===== src/rtl/inst_loader_pkg.sv =====
// Shared definitions for the boot-time instruction loader: memory geometry,
// core start address and the loader state encoding.
package inst_loader_pkg;

  localparam int INST_MEM_WIDTH = 14;
  localparam int INST_WIDTH     = 32;
  localparam logic [31:0] PC_INIT = 32'h0000_0000;

  typedef enum logic [2:0] {
    HEADER,
    LOAD,
    CHECK,
    DONE,
    ERROR
  } loader_state_t;

  // Largest word count the instruction memory can hold (address width < 32).
  function automatic logic [31:0] max_words(input int addr_width);
    return 32'(1) << addr_width;
  endfunction

endpackage


===== src/rtl/inst_loader_be_word_assembler.sv =====
// Big-endian byte-to-word assembler: the first byte of a group of four lands
// in the most significant position; word_done flags the completing byte.
module be_word_assembler (
  input  logic        clk,
  input  logic        reset,
  input  logic        byte_en,
  input  logic [7:0]  byte_data,
  output logic [31:0] word,
  output logic        word_done
);

  logic [23:0] shift_reg;
  logic [1:0]  byte_cnt_reg;

  always_ff @(posedge clk or posedge reset) begin
    if (reset) begin
      shift_reg    <= '0;
      byte_cnt_reg <= '0;
    end else if (byte_en) begin
      shift_reg    <= {shift_reg[15:0], byte_data};
      byte_cnt_reg <= byte_cnt_reg + 2'd1;
    end
  end

  // The fourth byte is taken straight from the input so the word is usable
  // on the same edge that accepts it.
  assign word      = {shift_reg, byte_data};
  assign word_done = byte_en && (byte_cnt_reg == 2'd3);

endmodule


===== src/rtl/inst_loader.sv =====
// Loads a counted, XOR-checksummed instruction image from the UART byte
// stream into instruction memory and releases the cores once it is accepted.
module inst_loader #(
  parameter int INST_MEM_WIDTH = inst_loader_pkg::INST_MEM_WIDTH,
  parameter int INST_WIDTH     = inst_loader_pkg::INST_WIDTH
) (
  input  logic                      clk,
  input  logic                      reset,
  input  logic                      rx_valid,
  input  logic [7:0]                rx_data,
  output logic                      rx_ready,
  output logic                      we,
  output logic [INST_MEM_WIDTH-1:0] waddr,
  output logic [INST_WIDTH-1:0]     wdata,
  output logic                      release_cores,
  output logic                      error
);

  localparam logic [31:0] MAX_WORDS = inst_loader_pkg::max_words(INST_MEM_WIDTH);

  inst_loader_pkg::loader_state_t state_reg;

  logic                      rx_ready_reg;
  logic                      we_reg;
  logic [INST_MEM_WIDTH-1:0] waddr_reg;
  logic [INST_WIDTH-1:0]     wdata_reg;
  logic                      release_reg;
  logic                      error_reg;
  logic [7:0]                csum_reg;
  logic [INST_MEM_WIDTH:0]   word_cnt_reg;
  logic [31:0]               count_reg;

  logic                      accept;
  logic                      asm_en;
  logic [31:0]               word;
  logic                      word_done;
  logic [INST_MEM_WIDTH:0]   word_cnt_next;

  assign accept        = rx_valid && rx_ready_reg;
  assign asm_en        = accept && ((state_reg == inst_loader_pkg::HEADER) ||
                                    (state_reg == inst_loader_pkg::LOAD));
  assign word_cnt_next = word_cnt_reg + 1'b1;

  be_word_assembler u_assembler (
    .clk       (clk),
    .reset     (reset),
    .byte_en   (asm_en),
    .byte_data (rx_data),
    .word      (word),
    .word_done (word_done)
  );

  always_ff @(posedge clk or posedge reset) begin
    if (reset) begin
      state_reg    <= inst_loader_pkg::HEADER;
      rx_ready_reg <= 1'b1;
      we_reg       <= 1'b0;
      waddr_reg    <= '0;
      wdata_reg    <= '0;
      release_reg  <= 1'b0;
      error_reg    <= 1'b0;
      csum_reg     <= '0;
      word_cnt_reg <= '0;
      count_reg    <= '0;
    end else begin
      we_reg <= 1'b0;
      case (state_reg)
        inst_loader_pkg::HEADER: begin
          if (word_done) begin
            count_reg    <= word;
            word_cnt_reg <= '0;
            if (word > MAX_WORDS) begin
              state_reg    <= inst_loader_pkg::ERROR;
              error_reg    <= 1'b1;
              rx_ready_reg <= 1'b0;
            end else if (word == 32'd0) begin
              state_reg <= inst_loader_pkg::CHECK;
            end else begin
              state_reg <= inst_loader_pkg::LOAD;
            end
          end
        end
        inst_loader_pkg::LOAD: begin
          if (accept) begin
            csum_reg <= csum_reg ^ rx_data;
            if (word_done) begin
              we_reg       <= 1'b1;
              waddr_reg    <= word_cnt_reg[INST_MEM_WIDTH-1:0];
              wdata_reg    <= word[INST_WIDTH-1:0];
              word_cnt_reg <= word_cnt_next;
              // Full-width compare: the count can never exceed MAX_WORDS here.
              if (32'(word_cnt_next) == count_reg) begin
                state_reg <= inst_loader_pkg::CHECK;
              end
            end
          end
        end
        inst_loader_pkg::CHECK: begin
          if (accept) begin
            rx_ready_reg <= 1'b0;
            if (rx_data == csum_reg) begin
              state_reg   <= inst_loader_pkg::DONE;
              release_reg <= 1'b1;
            end else begin
              state_reg <= inst_loader_pkg::ERROR;
              error_reg <= 1'b1;
            end
          end
        end
        default: ;
      endcase
    end
  end

  assign rx_ready      = rx_ready_reg;
  assign we            = we_reg;
  assign waddr         = waddr_reg;
  assign wdata         = wdata_reg;
  assign release_cores = release_reg;
  assign error         = error_reg;

endmodule


===== config.mk =====
export PLATFORM = asap7
export DESIGN_NAME = inst_loader
export DESIGN_NICKNAME = d
export VERILOG_FILES = /design/src/rtl/inst_loader_pkg.sv /design/src/rtl/inst_loader_be_word_assembler.sv /design/src/rtl/inst_loader.sv
export SDC_FILE = /design/constraint.sdc
export NUM_CORES = 1
export LEC_CHECK = 0
export ABC_AREA = 1
export BUFFER_PORTS_ARGS = -buffer_cell BUFx2_ASAP7_75t_R
export CAP_MARGIN = 20
export CORE_MARGIN = 2
export CORE_UTILIZATION = 45
export CORNER = TC
export DETAILED_ROUTE_END_ITERATION = 7
export GPL_TIMING_DRIVEN = 0
export HOLD_SLACK_MARGIN = 10.0
export PLACE_DENSITY_LB_ADDON = 0.25
export REMOVE_ABC_BUFFERS = 1
export SYNTH_ARGS = -nofsm -noshare
export SYNTH_HDL_FRONTEND = slang
export SYNTH_SLANG_ARGS = --single-unit

===== constraint.sdc =====
# times in ps, capacitances in fF
create_clock -name clk -period 633 [get_ports clk]
set_input_delay 31.65 -clock clk [delete_from_list [all_inputs] [get_ports clk]]
set_output_delay 31.65 -clock clk [all_outputs]
set_load 3 [all_outputs]

==> results list, run 1 <==
- Counting instances, the worst hold path has a depth of 5.
- Setup repair after global routing left no endpoint under its margin.
* Cell type group with the largest total delay on the critical path: simple AND/OR/NAND/NOR gates
- Of all nets on the critical path, the largest fanout is 64.
* Share of Yosys cell area claimed by the top area cell type: 50.0%
* Cell occurring most often along the worst timing path: NAND2x2
- CTS H-tree lvls: 4
- The max-slew violation count is 0.
* Sum of buffers and inverters on the critical path: 1
- In this run the mean area of a mapped cell was 0.139 um2.
* Endpoint class of the critical path: register
* Warnings, synthesis: 1
- Headroom to the max-slew limit: 7.61%
- # rows: 55
* Beginning of the worst register-to-register path: rx_ready
- Summed area of non-filler cells in the final layout: 122 um2
- Skew-Pair Late Insertion Delay: 84 ps
* Total GRT Usage: 6.70%
* TritonCTS clock tree: done
- Entering global routing, the biggest net connects 65 pins.
- Part of the cycle the worst path needs: 82.9%
- Post-Route WL: 1980 um
* Hold buffer count at CTS: 26
- Number of global-route vias before repair: 6069
* Starting density of the core: 45.7%
- Number of clock buffers inserted by TritonCTS: 17
- Final hold analysis gives a worst-case slack of 13.7 ps.
- In this run the number of cells on the critical path is 6.
* Chip width: 19.0 um
- After floorplanning, the core was sized to cover 222 um2.
- The congestion estimate from routability-driven global placement came to 0.553.
- Number of design rule violations left after detail routing: 0
- Leading post-synthesis cells by cell area: DFFASRHQNx1 50%, NOR2x1 9.1%, AO21x1 8.5%
- For the worst setup path, the data arrival time is 587 ps.
- Pin placement for this block handled 61 I/O pins.
- Once the clock tree was built, the setup fixing pass inserted 0 buffers.
- Half-perimeter wire length after placement: 1380 um
- Area occupied by registers: 50.8 um2
* Final Skew: 5.17 ps
- Critical path start-end classification: register to register
- The worst setup path is launched from a register.
- After clock tree synthesis, the clock-pin slew on the worst setup and hold paths is 15 ps.
* NumNets Final: 959
* Min-delay worst type: primary input to register
* Flop pwr share: 39.6%
* Most instantiated flip-flop cell in the synthesis netlist: DFFASRHQNx1
- Root Driver: BUFx4
- Capturing element of the worst setup path: count_reg[25]
* Total net switching power: 0.126 mW
- Switching part of the total: 27.4%
* Upper clock frequency limit: 1910 MHz
* Path depth of the worst reg2reg path: 6
* Run status: finished, final reports clean
* DR iter-0 viols: 157
- Startpoint of the worst setup timing path: rx_ready
- CTS resizes: 0
- DFFASRHQNx1 takes more of the synthesized area than any other cell.
- The total overflow left after global routing is 0.
- Leakage dissipation: 102 nW
- The die covers 362 um2.
* Area delta synth->final: 20.4%
- Via count: 6792
- Cell internal power was estimated by the tool at 0.334 mW.
- Count of endpoints failing setup in the final report: 0
- PnR Total Power: 0.460 mW
- Sequence of cells on the critical path: NOR2x1, AND2x2, NAND2x2, INVx2, NAND2x2, OA21x2
* Power Dens Cells: 3760 mW/mm2
- Number of distinct library cell variants in the gate-level netlist after synthesis: 29
- Required time at the worst-slack endpoint: 696 ps
- Global-route wire length before repair: 3160 um
- Cell count after synthesis: 728
* Combined area of the multi-input logic cells: 42.5 um2
- The die is 19.0 um tall.
- Clock Sinks: 134
- Slew at the pin closest to its max-slew limit: 296 ps
* Fillers: 1241
- Of the cells placed in the final design, the portion with a size suffix greater than 1 is 20.0%.
- Buffers placed on the I/O ports in this run total 60.
- After synthesis the netlist holds a flip-flop and latch count of 134.
- Remaining number of nets flagged by the antenna check after routing: 0
- Sequential area share after synthesis: 50.0%
- Clock Tree Buf Depth: 2
* Delay of the slowest cell on the worst path: 130 ps
* Comb pwr share: 4.3%
- The share of total power dissipated in the clock network is 56.1%.
* Number of failing hold endpoints at the final stage: 0
* Combined area of all synthesized cells: 102 um2
- 1st-pass router iterations: 4
- The endpoint identified for the worst register-to-register timing path is count_reg[25].
- Routed length per instance: 1.85 um
- On the critical path, the stage with the largest delay is an instance of NAND2x2.
- Using the TritonRoute via totals, the vias-per-cell ratio works out to 6.34.
- The worst-case IR drop observed on VDD is 1.99 mV.
* Standard cell area after detailed placement: 115 um2
- Max-cap violations in this run came to 0.
- The number of antenna diodes in the final layout is 0.
* Reg-to-reg slack, setup: 108 ps
* Shortest clock period the worst path allows after layout: 525 ps
* Fraction of synthesis flops using an asynchronous set or reset pin: 100%
synth_stat cells (5+ instances only):
| cell type | n |
|---|---|
| OAI21x1 | 19 |
| OA21x2 | 22 |
| NAND2x1 | 56 |
| AOI21x1 | 16 |
| AO32x1 | 7 |
| NAND3x1 | 10 |
| NOR2x1 | 106 |
| INVx1 | 135 |
| DFFASRHQNx1 | 134 |
| BUFx2 | 27 |
| AO21x1 | 99 |
| AND3x1 | 29 |
| AND2x2 | 8 |
| NOR2x2 | 6 |
| XOR2x2 | 12 |
| AO22x1 | 7 |
| AND4x1 | 6 |
| NAND2x2 | 6 |
| XNOR2x2 | 5 |
stage by stage:
step	worst slack, ps	cells	util (%)	TNS (ps)
CTS	113	1070	55.0	0
finish	108	1071	55.1	0
global route	84.6	1071	55.1	0
detailed placement	114	1012	51.8	0
floorplan	-34.6	833	-	-432
global placement	-186	1003	50.8	-8654
worst reg2reg max path: stages (launching register included):
cell,delay [ps]
DFFASRHQNx1,61
NOR2x1,88
AND2x2,75
NAND2x2,42
INVx2,34
NAND2x2,131
OA21x2,72
layout by cell type, fill, tap and decap left out, types with 8 or more instances in the layout:
master | synthesis | layout
INVx1 | 135 | 134
DFFASRHQNx1 | 134 | 134
TIEHIx1 | 1 | 134
NOR2x1 | 106 | 106
AO21x1 | 99 | 99
BUFx2 | 27 | 87
NAND2x1 | 56 | 56
AND3x1 | 29 | 29
BUFx10 | 0 | 23
OA21x2 | 22 | 22
OAI21x1 | 19 | 19
AOI21x1 | 16 | 16
XOR2x2 | 12 | 12
NAND3x1 | 10 | 10
AND2x2 | 8 | 8
cell families (layout without fill, tap and decap cells):
| logic type | after synthesis | after routing | share of synthesized area (%) |
|---|---|---|---|
| DFF | 134 | 134 | 50.0 |
| xor gates and xnor gates | 20 | 20 | 3.20 |
| and+or+nand+nor | 234 | 234 | 21.9 |
| other | 1 | 134 | 0.0431 |
| buffers and inverters | 167 | 267 | 8.07 |
| AOI/OAI and AO/OA | 172 | 172 | 16.8 |
final cells by class:
type                       count  area share, %
sequential                   134           41.5
multi-input combinational    426           34.7
timing repair buffer          96           6.95
inverter                     139           5.06
tie                          134           4.79
clock buffer                  21           3.42
tap                          110           2.62
clock inverter                11          0.870
per-layer routing:
metal,GRT usage [%],vias up,routed length (um)
M2,16.3,3836,825
M1,-,2587,-
M5,1.82,0,45
M7,0,-,0
M6,0,0,0
M4,2.12,50,160
M3,12.6,319,949
power groups by stage:
stage          registers (mW)  clock network (mW)  logic [mW]
2_1_floorplan           0.188                   0      0.0118
3_3_place_gp            0.189                   0      0.0150
3_5_place_dp            0.187                   0      0.0170
4_1_cts                 0.182               0.260      0.0194
5_1_grt                 0.182               0.269      0.0212
6_report                0.182               0.258      0.0198
how the worst min path moves through the flow:
stage,slack [ps],startpoint,end
after detailed placement,55,reset,wdata[24]
after floorplan,40,rx_data[0],wdata[0]
final,14,rx_data[3],count_reg[3]
after global routing,11,rx_data[3],count_reg[3]
after CTS,10,rx_data[7],count_reg[7]
after global placement,56,error,error
Note: power is estimated with default switching activity, not from simulation.
==> run 2: changes to the inputs <==
==> constraint.sdc (replaced) <==
# times in ps, capacitances in fF
create_clock -name clk -period 480 [get_ports clk]
set_input_delay 24 -clock clk [delete_from_list [all_inputs] [get_ports clk]]
set_output_delay 24 -clock clk [all_outputs]
set_load 3 [all_outputs]
==> run 2 against run 1 <==
Clock-buffer cell count stayed put. Worst setup slack lost 77 ps. Total power increased by 32%. Maximum frequency increased by 17%. Via count decreased by 0.18%. Wire length stayed put. Die area did not move. Clock power increased by 32%. Non-clock buffer count up 11. Flip-flop and latch count is the same. Utilization grew 0.51 points. Hold slack improved by 2.8 ps.
==> results list, run 2 (same netlist as run 1, synthesis figures left out) <==
* Run status: finished, final reports clean
- The clock skew after layout came to 5.41 ps (+0.238 ps).
- The relative contribution of combinational cells to total power came to 4.3% (about the same).
- The root buffer cell chosen for the clock tree is BUFx4.
* Beginning of the worst register-to-register path: state_reg[2]
- Count of endpoints failing setup in the final report: 0 (unchanged)
- Maximum number of pins on one net before global-route repair: 61 (-6.2%)
- The peak ir drop on the vdd network came to 2.63 mV (+32%).
- Most used cells in the layout excluding fill and tap cells: 134 x INVx1, 134 x DFFASRHQNx1, 134 x TIEHIx1
- Fraction of final layout cells sized beyond drive strength 1: 21.2% (+1.2 points)
* Antenna diode count: 0 (unchanged)
- The detailed-routed wire length on M4 was 168 um (+5.0%).
* Via count normalized by instance count: 6.26 (-1.3%)
- # rows: 55 (unchanged)
- Via count: 6780 (-0.18%)
* Headroom to the max-slew limit: 42.1% (+35 points)
* Global-route wire length before repair: 3190 um (+0.70%)
- Arrival time worst endpoint: 512 ps (-75 ps)
- Core area: 222 um2 (unchanged)
- In this run the worst hold path is classified as primary input to register.
- Remaining number of nets flagged by the antenna check after routing: 0 (unchanged)
- The vertical die dimension is 19.0 um (unchanged).
- Startpoint of the worst setup timing path: state_reg[2]
- Power Internal: 0.441 mW (+32%)
- The layout filler cell count is 1236 (-0.40%).
- The number of buffer cells added on primary ports came to 60 (unchanged).
* Standard cell area after detailed placement: 115 um2 (unchanged)
- Chip width: 19.0 um (unchanged)
- The first-pass iteration count of the detailed router came to 4 (unchanged).
* Slew at the pin closest to its max-slew limit: 185 ps (-110 ps)
* Number of design rule violations left after detail routing: 0 (unchanged)
- Final RePlAce weighted congestion: 0.553 (unchanged)
- Startpoint type of the worst setup path: register
- The total clock buffers created by CTS is 17 (unchanged).
- Signal routing reaches up to M5.
* Starting density of the core: 45.7% (unchanged)
* Upper clock frequency limit: 2230 MHz (+17%)
* Capturing element of the worst setup path: state_reg[0]
* Worst setup slack after placement: -39.3 ps (-153 ps)
- The area of all placed cells without fillers is 123 um2 (+0.92%).
- The total half-perimeter wirelength after legalization and detailed placement is 1380 um (unchanged).
* Total net switching power: 0.166 mW (+32%)
* Part of the cycle the worst path needs: 93.5% (+11 points)
* Endpoint class of the critical path: register
- Setup repair after global routing left no endpoint under its margin.
- The number of sinks driven by the clock tree is 134 (unchanged).
- Shortest clock period the worst path allows after layout: 449 ps (-75.8 ps)
- Flop pwr share: 39.6% (about the same)
* DR iter-0 viols: 161 (+2.5%)
- PnR Total Power: 0.607 mW (+32%)
* CTS clk-pin slew, worst paths: 16 ps (about the same)
- Largest fanout on the critical path: 28 (-56%)
- The number of global-route vias before repair is 6137 (+1.1%).
- Total GRT Usage: 6.72% (+0.025 points)
* Skew-Pair Late Insertion Delay: 85 ps (about the same)
- Total length of routed M3 wires: 961 um (+1.3%)
- Terminus of the critical flop-to-flop path: state_reg[0]
- The required time of the critical path was 543 ps (-153 ps).
* Power Dens Cells: 4920 mW/mm2 (+31%)
- Final worst-path setup slack: 31.1 ps (-77.2 ps)
* Max-slew violation total from the final report: 0 (unchanged)
* Number of failing hold endpoints at the final stage: 0 (unchanged)
- Overflow after GRT: 0 (unchanged)
* CTS H-tree lvls: 4 (unchanged)
* Io pins: 61 (unchanged)
- Number of maximum-capacitance violations: 0 (unchanged)
* Die Footprint: 362 um2 (unchanged)
- Leakage dissipation: 104 nW (+1.7%)
- The critical path is of the register to register type.
* Post-Route WL: 1980 um (unchanged)
- The clock network power share is 56.1% (about the same).
* Layout Cells excl Fill: 1083 (+1.1%)
- Clock Tree Buf Depth: 2 (unchanged)
- Switching part of the total: 27.4% (about the same)
- Routed length per instance: 1.83 um (-1.1%)
* Number of cells in the design after placement: 1012 (unchanged)
- Total Negative Setup Slacks: 0 ps (unchanged)
- The net count of the finished layout is 971 (+1.3%).
- The minimum setup slack among reg-to-reg paths was 31 ps (-77 ps).
- TritonCTS built the clock tree.
- The hold slack was 16.5 ps (+2.78 ps).
- Path depth of the worst reg2reg path: 13 (+7)
* M2 Wirelength: 806 um (-2.3%)
* Fraction of the core area covered by cells at the end of the flow: 55.6% (+0.51 points)
- The area growth from synthesis to layout is 21.6%.
-- run 2: worst min-delay path by stage --
stage	start	slack, ps	end	cells after the start
final	rx_data[2]	16	u_assembler.shift_reg[2]	5
after global routing	rx_data[2]	13	wdata[2]	5
after CTS	rx_data[5]	11	csum_reg[5]	5
after detailed placement	reset	48	wdata[24]	2
after global placement	error	56	error	1
after floorplan	rx_data[0]	32	wdata[0]	1
-- run 2: timing repair --
item,4_1_cts,5_1_grt
setup endpoints to repair,62,8
hold endpoints to repair,67,1
cloned,1,0
resized for setup,3,0
hold buffers,33,1
pin swaps,1,0
setup buffers,0,4
-- run 2: area by class of cell --
cell class              instances  area (um2)  share of cell area [%]
clock buffers                  21        4.18                    3.39
clock inverters                11        1.06                   0.862
inverters                     139        6.18                    5.01
multi-input cells             427        42.7                    34.6
flip-flops and latches        134        50.8                    41.2
well taps                     110        3.21                    2.60
tie cells                     134        5.86                    4.75
repair buffers                107        9.36                    7.59
-- run 2: power by group through the flow --
| stage | Sequential (mW) | Clock, mW | Combinational (mW) |
|---|---|---|---|
| after global routing | 0.240 | 0.355 | 0.0283 |
| after global placement | 0.249 | 0 | 0.0198 |
| after CTS | 0.240 | 0.343 | 0.0259 |
| final | 0.240 | 0.340 | 0.0263 |
| after detailed placement | 0.246 | 0 | 0.0224 |
| after floorplan | 0.248 | 0 | 0.0155 |
-- run 2: routing by layer --
| metal | up-vias | track usage, % |
|---|---|---|
| M1 | 2611 | - |
| M2 | 3801 | 16.1 |
| M3 | 322 | 12.9 |
| M4 | 46 | 2.17 |
| M5 | 0 | 1.80 |
| M6 | 0 | 0 |
| M7 | - | 0 |
-- run 2: worst max-delay path: stages (launching register included) --
cell and delay (ps):
DFFASRHQNx1 77, AND2x2 64, AND2x2 48, NAND2x2 43
INVx2 38, NAND2x1 25, NOR2x1 16, NAND2x1 14
NOR2x1 12, NAND2x1 14, NOR2x1 14, AOI21x1 20
NOR2x1 15, AOI21x1 14
==> run 3: changes to the inputs <==
--- a/config.mk
+++ b/config.mk
@@ -5,8 +5,7 @@
 export SDC_FILE = /design/constraint.sdc
 export NUM_CORES = 1
 export LEC_CHECK = 0
-export ABC_AREA = 1
-export BUFFER_PORTS_ARGS = -buffer_cell BUFx2_ASAP7_75t_R
+export BUFFER_PORTS_ARGS = -buffer_cell BUFx3_ASAP7_75t_R
 export CAP_MARGIN = 20
 export CORE_MARGIN = 2
 export CORE_UTILIZATION = 45
==> run 3 against run 2 <==
Hold slack worse by 1.2 ps. Via count down 7.5%. Critical path depth down 5. Combinational power rose to 2.6 times the previous value. First-iteration DRC count down 16%. Die area down 3.9%. Clock-buffer cell count up 6. Worst setup slack worse by 13 ps. Register-to-register slack worse by 13 ps. Sequential share of layout area up 1.8 points. Synthesized area down 4.9%. Critical endpoint is now state_reg[1]. Largest cell class unchanged. Highest routed layer unchanged.
==> results list, run 3 <==
- Run status: finished, final reports clean
- Io pins: 61 (unchanged)
- The peak ir drop on the vdd network came to 2.42 mV (-7.8%).
- CTS clk-pin slew, worst paths: 14 ps (-2 ps)
* Arrival time worst endpoint: 537 ps (+25 ps)
- The async set-reset flop share out of synthesis was 100% (unchanged).
* Root Driver: BUFx4
* Starting density of the core: 46.3% (+0.56 points)
- TritonCTS built the clock tree.
* Number of failing hold endpoints at the final stage: 0 (unchanged)
* Critical path start-end classification: register to register
* Number of global-route vias before repair: 5815 (-5.2%)
* Count of endpoints failing setup in the final report: 0 (unchanged)
* Via count: 6273 (-7.5%)
- Largest area contributor in the synthesized netlist: DFFASRHQNx1
- The largest net degree at the start of global routing came to 61 (unchanged).
- The cell area after technology mapping was 96.5 um2 (-4.9%).
- The number of routed nets with antenna violations is 0 (unchanged).
* Most instantiated cells after synthesis: 134 x DFFASRHQNx1, 69 x INVx1, 68 x OA21x2, 57 x NAND2x1, 47 x AOI21x1
* Most used cells in the layout excluding fill and tap cells: 134 x DFFASRHQNx1, 134 x TIEHIx1, 68 x OA21x2
* Startpoint type of the worst setup path: register
- CTS H-tree lvls: 4 (unchanged)
- The average cell area after synthesis was 0.156 um2 (+12%).
- Endpoint class of the critical path: register
* Cell count after synthesis: 617 (-15%)
- Setup repair after global routing missed its margin: false
- M2 Wirelength: 740 um (-8.2%)
* Detail Route M4 WL: 154 um (-8.3%)
- Number of maximum-capacitance violations: 0 (unchanged)
- Number of clock buffers inserted by TritonCTS: 17 (unchanged)
- Antenna diode count: 0 (unchanged)
- Most frequent cell after synthesis: DFFASRHQNx1
* Half-perimeter wire length after placement: 1300 um (-5.7%)
- The standby leakage power is 92.3 nW (-11%).
* Final RePlAce weighted congestion: 0.566 (+2.3%)
- Cell type group with the largest total delay on the critical path: simple AND/OR/NAND/NOR gates
* Count of input and output buffers: 60 (unchanged)
* Most instantiated flip-flop cell in the synthesis netlist: DFFASRHQNx1
- The final critical-path required period is 462 ps (+13.4 ps).
* Upper clock frequency limit: 2160 MHz (-2.9%)
* Skew-Pair Late Insertion Delay: 84 ps (about the same)
* Die height: 18.6 um (-2.0%)
* Max-slew violation total from the final report: 0 (unchanged)
* DR iter-0 viols: 135 (-16%)
- Number of distinct library cell variants in the gate-level netlist after synthesis: 31 (+6.9%)
- Startpoint of the worst setup timing path: state_reg[2]
- Critical path's slowest cell: OR4x2
* Global-route wire length before repair: 3040 um (-4.6%)
* Delay of the slowest cell on the worst path: 80 ps (+3 ps)
- Fraction of the core area covered by cells at the end of the flow: 56.7% (+1.1 points)
- Power Dens Cells: 5950 mW/mm2 (+21%)
- Part of the cycle the worst path needs: 96.3% (+2.8 points)
* Routed length per instance: 1.99 um (+8.8%)
- Post-Route WL: 1900 um (-4.2%)
- The top fanout value on the critical path was 13 (-54%).
- The number of sinks driven by the clock tree is 134 (unchanged).
* Area delta synth->final: 22.5%
- The buffer and inverter count on the worst path came to 2 (+1).
- The fraction of the yosys area taken by sequential cells came to 52.6% (+2.6 points).
- Chip width: 18.6 um (-2.0%)
- Slew at the pin closest to its max-slew limit: 191 ps (+6.14 ps)
* Sequence of cells on the critical path: INVx1, OR4x2, OR4x2, BUFx10, OR5x1, OR5x1, OA211x2, AO21x2
* NumNets Final: 847 (-13%)
- The overall global routing resource usage was 6.78% (+0.063 points).
- Register bit count reported by yosys: 134 (unchanged)
- Number of design rule violations left after detail routing: 0 (unchanged)
* Clock Tree Buf Depth: 2 (unchanged)
* Warnings, synthesis: 1 (unchanged)
- The startpoint identified for the worst register-to-register timing path is state_reg[2].
* Final Skew: 5.01 ps (-0.394 ps)
* Via count normalized by instance count: 6.58 (+5.0%)
- The number of cell rows came to 53 (-3.6%).
- Min-delay worst type: primary input to register
- The residual overflow from global routing is 0 (unchanged).
- Required time at the worst-slack endpoint: 555 ps (+12 ps)
- Yosys attributes the largest share of cell area to DFFASRHQNx1 53%, OA21x2 7.2%, AOI21x1 5.7%.
- Final-layout worst hold slack: 15.3 ps (-1.20 ps)
- Headroom to the max-slew limit: 40.2% (-1.9 points)
- The worst hold path begins at rx_valid.
* Die Footprint: 348 um2 (-3.9%)
* Core area: 209 um2 (-6.1%)
- 1st-pass router iterations: 4 (unchanged)
* Fraction of final layout cells sized beyond drive strength 1: 36.7% (+16 points)
- The share of Yosys cell area claimed by the top area cell type was 52.6% (+2.6 points).
- Total length of routed M3 wires: 942 um (-2.0%)
[run 3: cell types whose count changed after synthesis, moves of 11 or more]
cell     before  now
NOR2x1      106   14
OA21x2       22   68
INVx1       135   69
OAI21x1      19    8
AND2x2        8   43
AND3x1       29   12
AO21x1       99   18
XNOR2x2       5   22
OR2x2         0   16
AOI21x1      16   47
[run 3: cells by family (layout without fill, tap and decap cells)]
logic type / after synthesis / after routing / share of synthesized area [%]
AOI/OAI and AO/OA: 155 / 155 / 17.3
and+or+nand+nor: 184 / 184 / 17.5
DFF: 134 / 134 / 52.6
xor gates and xnor gates: 40 / 40 / 6.65
buffers and inverters: 103 / 201 / 5.89
other: 1 / 134 / 0.0453
[run 3: worst paths after layout]
check / end / cells after the start / slack (ps)
max in group asynchronous: rx_ready / 6 / 389
setup reg to reg: state_reg[1] / 8 / 18
min in group asynchronous: wdata[20] / 6 / 17
hold reg to reg: error / 1 / 56
hold / removal: release_cores / 5 / 15
setup / recovery: state_reg[1] / 8 / 18
[run 3: timing repair]
action	in CTS	in global routing
hold buffers	34	0
resized for setup	1	3
setup endpoints to repair	1	28
hold endpoints to repair	167	0
setup buffers	0	0
[run 3: final cells by class]
cell class | instances | area (um2)
fill | 1067 | 90.4
sequential | 134 | 50.8
multi-input combinational | 379 | 40.1
timing repair buffer | 101 | 9.80
tie | 134 | 5.86
clock buffer | 27 | 5.16
inverter | 69 | 3.09
tap | 106 | 3.09
clock inverter | 4 | 0.321
[run 3: stage by stage]
step	cell area, um2	instances	setup slack (ps)	power, mW	setup TNS (ps)
floorplan	99.7	716	-283	0.334	-11994
global placement	108	882	-439	0.353	-24040
detailed placement	110	889	-7.45	0.353	-7.45
CTS	118	954	6.28	0.707	0
global route	118	954	9.24	0.721	0
finish	118	954	17.7	0.703	0
[run 3: power by group]
group	switching, mW	total (mW)	internal, mW
clock	0.129	0.351	0.222
sequential	0.00855	0.283	0.274
combinational	0.0372	0.0692	0.0319
total	0.175	0.703	0.528
[run 3: per-layer routing]
metal  share of wire [%]  vias to the layer above  global-route usage (%)
M1                     -                     2324                       -
M2                    39                     3567                    15.7
M3                    50                      330                    13.4
M4                   8.1                       52                    1.92
M5                   3.2                        0                    2.14
M6                     0                        0                       0
M7                     0                        -                       0
[run 3: worst register-to-register path: stages, from the launching register on]
cell and delay (ps):
DFFASRHQNx1 80, INVx1 26, OR4x2 72, OR4x2 82, BUFx10 43, OR5x1 40, OR5x1 47, OA211x2 38
AO21x2 26
